`src/rtl/wb_matrix_job_master_if.sv`:
```
// Wishbone classic bus bundle between the job master and the accelerator.
interface wb_matrix_job_master_if;
  logic        wb_cyc_o;
  logic        wb_stb_o;
  logic        wb_we_o;
  logic [31:0] wb_adr_o;
  logic [31:0] wb_dat_o;
  logic [3:0]  wb_sel_o;
  logic        wb_ack_i;
  logic [31:0] wb_dat_i;

  modport master (
    output wb_cyc_o, wb_stb_o, wb_we_o,
    output wb_adr_o, wb_dat_o, wb_sel_o,
    input  wb_ack_i, wb_dat_i
  );

  modport slave (
    input  wb_cyc_o, wb_stb_o, wb_we_o,
    input  wb_adr_o, wb_dat_o, wb_sel_o,
    output wb_ack_i, wb_dat_i
  );
endinterface

```
`src/rtl/wb_matrix_job_master.sv`:
```
// Wishbone initiator running one matrix job on the accelerator:
// header, operands, GO, then read back each result word.
module wb_matrix_job_master #(
  parameter logic [31:0] BASE_ADDR    = 32'h3010_0000,
  parameter int          IN_MEM_SIZE  = 64,
  parameter int          OUT_MEM_SIZE = 16,
  parameter int          TIMEOUT      = 1024,
  parameter int          MAX_RETRY    = 15
) (
  input  logic        wb_clk_i,
  input  logic        wb_rst_i,
  input  logic        job_start_i,
  input  logic [31:0] job_op_i,
  input  logic [15:0] job_wa_i,
  input  logic [15:0] job_ha_i,
  input  logic [15:0] job_wb_i,
  input  logic [15:0] job_hb_i,
  input  logic [31:0] op_data_i,
  input  logic        op_valid_i,
  output logic        op_ready_o,
  output logic [31:0] res_data_o,
  output logic        res_valid_o,
  input  logic        res_ready_i,
  output logic        job_busy_o,
  output logic        job_done_o,
  output logic        job_err_o,
  wb_matrix_job_master_if.master wb
);

  localparam int TW = $clog2(TIMEOUT + 1);
  localparam int RW = $clog2(MAX_RETRY + 2);

  typedef enum logic [3:0] {
    S_IDLE, S_CHECK, S_WR_HDR, S_WR_OPS,
    S_WR_GO, S_RD_RES, S_PUSH, S_DONE, S_ERR
  } state_t;

  state_t      state_q, state_d;
  logic        cyc_q, cyc_d;
  logic        we_q, we_d;
  logic [31:0] adr_q, adr_d;
  logic [31:0] dat_q, dat_d;
  logic [15:0] idx_q, idx_d;
  logic [TW-1:0] tmo_q, tmo_d;
  logic [RW-1:0] rty_q, rty_d;
  logic [31:0] op_q, op_d;
  logic [15:0] wa_q, wa_d, ha_q, ha_d;
  logic [15:0] wb_q, wb_d, hb_q, hb_d;
  logic [15:0] nops_q, nops_d;
  logic [15:0] nres_q, nres_d;
  logic [31:0] res_q, res_d;
  logic        rv_q, rv_d;
  logic        err_q, err_d;

  logic        ack, xfer;
  logic [31:0] word, wdat;
  logic [31:0] nops_w, nres_w;

  assign nops_w = 32'(wa_q) * 32'(ha_q)
                + 32'(wb_q) * 32'(hb_q);
  assign nres_w = 32'(ha_q) * 32'(wb_q);
  assign ack    = cyc_q & wb.wb_ack_i;

  always_comb begin
    state_d = state_q;
    cyc_d   = cyc_q;
    we_d    = we_q;
    adr_d   = adr_q;
    dat_d   = dat_q;
    idx_d   = idx_q;
    tmo_d   = tmo_q;
    rty_d   = rty_q;
    op_d    = op_q;
    wa_d    = wa_q;
    ha_d    = ha_q;
    wb_d    = wb_q;
    hb_d    = hb_q;
    nops_d  = nops_q;
    nres_d  = nres_q;
    res_d   = res_q;
    rv_d    = rv_q;
    err_d   = err_q;
    word    = '0;
    wdat    = '0;
    xfer    = 1'b0;

    unique case (state_q)
      S_IDLE: begin
        if (job_start_i) begin
          op_d    = job_op_i;
          wa_d    = job_wa_i;
          ha_d    = job_ha_i;
          wb_d    = job_wb_i;
          hb_d    = job_hb_i;
          err_d   = 1'b0;
          state_d = S_CHECK;
        end
      end
      S_CHECK: begin
        if (nops_w > 32'(IN_MEM_SIZE - 6) ||
            nres_w > 32'(OUT_MEM_SIZE) ||
            nres_w == 32'd0) begin
          err_d   = 1'b1;
          state_d = S_ERR;
        end else begin
          nops_d  = nops_w[15:0];
          nres_d  = nres_w[15:0];
          idx_d   = '0;
          state_d = S_WR_HDR;
        end
      end
      S_WR_HDR: begin
        xfer = 1'b1;
        word = 32'(idx_q);
        unique case (idx_q)
          16'd0:   wdat = op_q;
          16'd1:   wdat = {16'b0, wa_q};
          16'd2:   wdat = {16'b0, ha_q};
          16'd3:   wdat = {16'b0, wb_q};
          default: wdat = {16'b0, hb_q};
        endcase
        if (ack) begin
          if (idx_q == 16'd4) begin
            idx_d   = '0;
            state_d = (nops_q == '0) ? S_WR_GO : S_WR_OPS;
          end else begin
            idx_d = idx_q + 16'd1;
          end
        end
      end
      S_WR_OPS: begin
        xfer = op_valid_i;
        word = 32'd6 + 32'(idx_q);
        wdat = op_data_i;
        if (ack) begin
          if (idx_q == nops_q - 16'd1) begin
            idx_d   = '0;
            state_d = S_WR_GO;
          end else begin
            idx_d = idx_q + 16'd1;
          end
        end
      end
      S_WR_GO: begin
        xfer = 1'b1;
        word = 32'd5;
        wdat = 32'hFFFF_FFFF;
        if (ack) begin
          idx_d   = '0;
          state_d = S_RD_RES;
        end
      end
      S_RD_RES: begin
        xfer = 1'b1;
        word = 32'(IN_MEM_SIZE) + 32'(idx_q);
        if (ack) begin
          res_d   = wb.wb_dat_i;
          rv_d    = 1'b1;
          state_d = S_PUSH;
        end
      end
      S_PUSH: begin
        if (res_ready_i) begin
          rv_d = 1'b0;
          if (idx_q == nres_q - 16'd1) begin
            state_d = S_DONE;
          end else begin
            idx_d   = idx_q + 16'd1;
            state_d = S_RD_RES;
          end
        end
      end
      S_DONE:  state_d = S_IDLE;
      S_ERR:   state_d = S_IDLE;
      default: state_d = S_IDLE;
    endcase

    // Idle bus cycle after any ack or timeout gives the slave its gap.
    if (xfer && !cyc_q) begin
      cyc_d = 1'b1;
      we_d  = (state_q != S_RD_RES);
      adr_d = BASE_ADDR + (word << 2);
      dat_d = (state_q != S_RD_RES) ? wdat : '0;
      tmo_d = '0;
    end else if (ack) begin
      cyc_d = 1'b0;
      tmo_d = '0;
      rty_d = '0;
    end else if (cyc_q) begin
      if (tmo_q == TW'(TIMEOUT - 1)) begin
        cyc_d = 1'b0;
        tmo_d = '0;
        if (rty_q == RW'(MAX_RETRY)) begin
          err_d   = 1'b1;
          state_d = S_ERR;
        end else begin
          rty_d = rty_q + RW'(1);
        end
      end else begin
        tmo_d = tmo_q + TW'(1);
      end
    end
  end

  always_ff @(posedge wb_clk_i) begin
    if (!wb_rst_i) begin
      state_q <= S_IDLE;
      cyc_q   <= 1'b0;
      we_q    <= 1'b0;
      adr_q   <= '0;
      dat_q   <= '0;
      idx_q   <= '0;
      tmo_q   <= '0;
      rty_q   <= '0;
      op_q    <= '0;
      wa_q    <= '0;
      ha_q    <= '0;
      wb_q    <= '0;
      hb_q    <= '0;
      nops_q  <= '0;
      nres_q  <= '0;
      res_q   <= '0;
      rv_q    <= 1'b0;
      err_q   <= 1'b0;
    end else begin
      state_q <= state_d;
      cyc_q   <= cyc_d;
      we_q    <= we_d;
      adr_q   <= adr_d;
      dat_q   <= dat_d;
      idx_q   <= idx_d;
      tmo_q   <= tmo_d;
      rty_q   <= rty_d;
      op_q    <= op_d;
      wa_q    <= wa_d;
      ha_q    <= ha_d;
      wb_q    <= wb_d;
      hb_q    <= hb_d;
      nops_q  <= nops_d;
      nres_q  <= nres_d;
      res_q   <= res_d;
      rv_q    <= rv_d;
      err_q   <= err_d;
    end
  end

  assign wb.wb_cyc_o = cyc_q;
  assign wb.wb_stb_o = cyc_q;
  assign wb.wb_we_o  = we_q;
  assign wb.wb_adr_o = adr_q;
  assign wb.wb_dat_o = dat_q;
  assign wb.wb_sel_o = 4'hF;

  assign op_ready_o  = (state_q == S_WR_OPS) & ack;
  assign res_data_o  = res_q;
  assign res_valid_o = rv_q;
  assign job_err_o   = err_q;
  assign job_done_o  = (state_q == S_DONE);
  assign job_busy_o  = !(state_q inside {S_IDLE, S_DONE, S_ERR});

endmodule
```
`src/flat_wrapper.sv`:
```
// flat-port wrapper written by rule: the top's interface ports become plain ports
module wb_matrix_job_master_flat 
#(
  parameter logic [31:0] BASE_ADDR    = 32'h3010_0000,
  parameter int          IN_MEM_SIZE  = 64,
  parameter int          OUT_MEM_SIZE = 16,
  parameter int          TIMEOUT      = 1024,
  parameter int          MAX_RETRY    = 15
)
  (wb_clk_i, wb_rst_i, job_start_i, job_op_i, job_wa_i, job_ha_i, job_wb_i, job_hb_i, op_data_i, op_valid_i, op_ready_o, res_data_o, res_valid_o, res_ready_i, job_busy_o, job_done_o, job_err_o, wb_wb_cyc_o, wb_wb_stb_o, wb_wb_we_o, wb_wb_adr_o, wb_wb_dat_o, wb_wb_sel_o, wb_wb_ack_i, wb_wb_dat_i);
  wb_matrix_job_master_if wb_i ();
  input  logic wb_clk_i;
  input  logic wb_rst_i;
  input  logic job_start_i;
  input  logic [31:0] job_op_i;
  input  logic [15:0] job_wa_i;
  input  logic [15:0] job_ha_i;
  input  logic [15:0] job_wb_i;
  input  logic [15:0] job_hb_i;
  input  logic [31:0] op_data_i;
  input  logic op_valid_i;
  output logic op_ready_o;
  output logic [31:0] res_data_o;
  output logic res_valid_o;
  input  logic res_ready_i;
  output logic job_busy_o;
  output logic job_done_o;
  output logic job_err_o;
  output wire logic [$bits(wb_i.wb_cyc_o)-1:0] wb_wb_cyc_o;
  output wire logic [$bits(wb_i.wb_stb_o)-1:0] wb_wb_stb_o;
  output wire logic [$bits(wb_i.wb_we_o)-1:0] wb_wb_we_o;
  output wire logic [$bits(wb_i.wb_adr_o)-1:0] wb_wb_adr_o;
  output wire logic [$bits(wb_i.wb_dat_o)-1:0] wb_wb_dat_o;
  output wire logic [$bits(wb_i.wb_sel_o)-1:0] wb_wb_sel_o;
  input wire logic [$bits(wb_i.wb_ack_i)-1:0] wb_wb_ack_i;
  input wire logic [$bits(wb_i.wb_dat_i)-1:0] wb_wb_dat_i;
  assign wb_wb_cyc_o = wb_i.wb_cyc_o;
  assign wb_wb_stb_o = wb_i.wb_stb_o;
  assign wb_wb_we_o = wb_i.wb_we_o;
  assign wb_wb_adr_o = wb_i.wb_adr_o;
  assign wb_wb_dat_o = wb_i.wb_dat_o;
  assign wb_wb_sel_o = wb_i.wb_sel_o;
  assign wb_i.wb_ack_i = wb_wb_ack_i;
  assign wb_i.wb_dat_i = wb_wb_dat_i;
  wb_matrix_job_master #(.BASE_ADDR(BASE_ADDR), .IN_MEM_SIZE(IN_MEM_SIZE), .OUT_MEM_SIZE(OUT_MEM_SIZE), .TIMEOUT(TIMEOUT), .MAX_RETRY(MAX_RETRY)) u_core (.wb_clk_i(wb_clk_i), .wb_rst_i(wb_rst_i), .job_start_i(job_start_i), .job_op_i(job_op_i), .job_wa_i(job_wa_i), .job_ha_i(job_ha_i), .job_wb_i(job_wb_i), .job_hb_i(job_hb_i), .op_data_i(op_data_i), .op_valid_i(op_valid_i), .op_ready_o(op_ready_o), .res_data_o(res_data_o), .res_valid_o(res_valid_o), .res_ready_i(res_ready_i), .job_busy_o(job_busy_o), .job_done_o(job_done_o), .job_err_o(job_err_o), .wb(wb_i));
endmodule
```
`config.mk`:
```
export PLATFORM = ihp-sg13g2
export DESIGN_NAME = wb_matrix_job_master_flat
export DESIGN_NICKNAME = d
export VERILOG_FILES = /design/src/rtl/wb_matrix_job_master_if.sv /design/src/rtl/wb_matrix_job_master.sv /design/src/flat_wrapper.sv
export SDC_FILE = /design/constraint.sdc
export NUM_CORES = 2
export LEC_CHECK = 0
export BUFFER_PORTS_ARGS = -buffer_cell sg13g2_buf_4
export CAP_MARGIN = 10
export CORE_UTILIZATION = 38
export CTS_BUF_LIST = sg13g2_buf_4 sg13g2_buf_8
export CTS_CLUSTER_SIZE = 8
export DETAILED_ROUTE_END_ITERATION = 6
export PLACE_DENSITY_LB_ADDON = 0.25
export SLEW_MARGIN = 40
export SYNTH_ARGS = -nofsm -noshare
export SYNTH_HDL_FRONTEND = slang
export SYNTH_SLANG_ARGS = --single-unit
```
`constraint.sdc`:
```
create_clock -name wb_clk_i -period 6.9 [get_ports wb_clk_i]
set_clock_uncertainty 0.2 [all_clocks]
set_input_delay 1.035 -clock wb_clk_i [delete_from_list [all_inputs] [get_ports wb_clk_i]]
set_output_delay 1.035 -clock wb_clk_i [all_outputs]
set_load 0.02 [all_outputs]
```
==> impl_metrics.csv <==
group,metric,value,unit
place,numPortBuffers,257,
outcome,outcome,"complete, no violations",
timing,drv_fanout,0,
flow_run,maxCapViolCount,0,
critical_path,cp-start-kind,"register",
floorplanning,dieArea,292000,um2
critical_path,path_common_cell,"o21ai_1",
timing,setup_viol,0,
clock_network,clk_latency,0.36,ns
critical_path,path_class,"register to register",
timing,slew_headroom,74.9,%
clock_network,cts_buffers,43,
clock_network,clk_pin_slew,0.04,ns
routing,num_vias,56500,
yosys,yosys_warnings,1,
clock_network,clock-root-buffer,"buf_8",
yosys,synth_flop_cell,"dfrbpq_1",
floorplanning,io_pins,274,
floorplanning,row_count,133,
routing,post_drt_wl_per_cell,29.2,um
timing,hold_violations,0,
power,power_leakage,10000,nW
routing,drt_iter0_drc,3691,
critical_path,end_kind,"register",
critical_path,slowest_stage,"nand3_1",
floorplanning,die_height,541,um
routing,drt_wl_total,256,mm
clock_network,cts_tree,"built",
timing,fmax,155,MHz
layout,utilization,38.9,%
layout,fin_cells,8738,
power,powerDensity,52.3,nW/um2
timing,fin_crit,6.45,ns
layout,n_antenna_cell,0,
global_routing,grt_usage,10.8,%
global_routing,grt_max_degree,9,
yosys,synth_cells,8506,
global_routing,grt_pass1_vias,52900,
place,hpwlAfterDp,218,mm
yosys,seq_area_frac_synth,12.6,%
layout,fillers,16900,
clock_network,clockBufferDepth,3,
timing,slew_violations,0,
yosys,ys_top_cells_by_area,"xnor2_1 15%, dfrbpq_1 13%, nand2_1 9.3%",
timing,holdWs,0.0761,ns
global_routing,overflow,0,
yosys,ys_types,41,
yosys,synth_top_cell_by_area,"xnor2_1",
routing,final_antenna_net_count,0,
yosys,syn_avg_cell_area,11.4,um2
clock_network,clkSinkCount,250,
clock_network,hold_buffers,0,
global_routing,antenna_found_initial,1,
timing,worst-slew-pin-transition,0.629,ns
timing,fin_tns_setup,0,ns
place,place_congestion,0.521,
global_routing,grt_pass1_wl,376,mm
critical_path,cpPeakStageDelay,0.33,ns
layout,register_area,12300,um2
power,ir_drop,3120,uV
yosys,syn_area,97100,um2
layout,final_cell_mix,"1240 x nand2_1, 1030 x xnor2_1, 759 x o21ai_1",
place,post-place-cells,8581,
yosys,synth_top_area_share,15.4,%
layout,final_common_cell,"nand2_1",
clock_network,htree_levels,3,
layout,nets,8890,
yosys,ys_ff_latch,250,
critical_path,cp_data_arrival_time,6.46,ns
routing,drc,0,
layout,syn2layout_area_growth,1.53,%
routing,viasPerCell,6.47,
floorplanning,core_area,254000,um2
min_path,min_path_type,"register to register",
critical_path,cp.required,6.90,ns
floorplanning,tap-cell-count,0,
critical_path,critPathMaxFanout,8,
layout,multi_input_comb_area,72100,um2
layout,layout-drive-gt1-share,5.75,%
floorplanning,die_x,541,um
floorplanning,start_util,38.3,%
timing,fin_crit_sh,93.5,%
routing,dr.pass1.iters,5,
[cells in the mapped netlist, drive strengths merged, types with 131 or more instances]
master / number
nand3: 232
and2: 315
nand2b: 199
nor2: 502
nand4: 209
dfrbpq: 250
xnor2: 1030
nor3: 180
inv: 192
nand2: 1246
a22oi: 247
o21ai: 759
or2: 173
a221oi: 131
a21o: 195
buf: 1144
a21oi: 600
xor2: 358
mux2: 173
[cells by family after synthesis]
group,count (synthesis),synth area share (%)
AO/OA/AOI/OAI,1932,20.0
XOR/XNOR,1388,20.7
buffers and inverters,1336,13.2
flip-flops,250,12.6
multiplexers,173,3.23
other,2,0.0149
AND/OR/NAND/NOR,3425,30.2
[critical path: cells and delay by family, from the launching register on]
kind            cells  cell delay (ns)
mux                 1             0.19
compound gates      7             1.03
xor+xnor            6             0.99
simple gates       15             2.70
flops               1             0.28
buf+inv             4             0.86
[metrics by stage]
stage / total power [mW] / setup WS, ns / instance area, um2
floorplan: 3.63 / 1.96 / 99100
global placement: 4.02 / 0.161 / 96400
detailed placement: 4.05 / 0.0431 / 96400
CTS: 5.07 / 0.0239 / 97600
global route: 5.43 / -0.0300 / 98600
finish: 5.15 / 0.445 / 98600
[per-layer routing]
layer | wire length (um) | vias to the layer above | track usage (%)
Metal1 | - | 28600 | -
Metal2 | 125000 | 26000 | 25.2
Metal3 | 115000 | 1833 | 17.9
Metal4 | 15100 | 42 | 0.630
Metal5 | 490 | - | 0.0345
[flip-flops by register name, indices dropped and copies added, names as in the netlist]
name	count
u_core.ha_q	16
u_core.hb_q	16
u_core.idx_q	16
u_core.job_err_o	1
u_core.nops_q	16
u_core.nres_q	16
u_core.op_q	32
u_core.res_data_o	32
u_core.res_valid_o	1
u_core.rty_q	5
u_core.state_q	4
u_core.tmo_q	11
u_core.wa_q	16
u_core.wb.wb_adr_o	18
u_core.wb.wb_cyc_o	1
u_core.wb.wb_dat_o	32
u_core.wb.wb_we_o	1
u_core.wb_q	16
[worst paths after layout]
kind	cells after the start	slack, ns	to	from
hold / removal	2	0.08	u_core.tmo_q[10]	u_core.tmo_q[10]
setup / recovery	33	0.45	u_core.nops_q[2]	u_core.ha_q[4]
hold reg to reg	2	0.08	u_core.tmo_q[10]	u_core.tmo_q[10]
setup reg to reg	33	0.45	u_core.nops_q[2]	u_core.ha_q[4]
[layout make-up]
type | instances | area share [%]
multi-input combinational | 6918 | 73.1
sequential | 250 | 12.5
timing repair buffer | 1053 | 10.1
tie | 266 | 1.96
clock buffer | 51 | 1.22
inverter | 192 | 1.06
clock inverter | 8 | 0.0625
[report_power, final]
group          internal (mW)  total [mW]  switching, mW
clock network          0.550        1.02          0.464
registers               2.01        2.06         0.0581
logic                  0.799        2.07           1.27
[timing repair]
| item | CTS | global route |
|---|---|---|
| setup buffers | 2 | 96 |
| pin swaps | 1 | 63 |
| setup endpoints to repair | 8 | 51 |
| resized for setup | 0 | 49 |
Power figures use the tool's default switching activity.
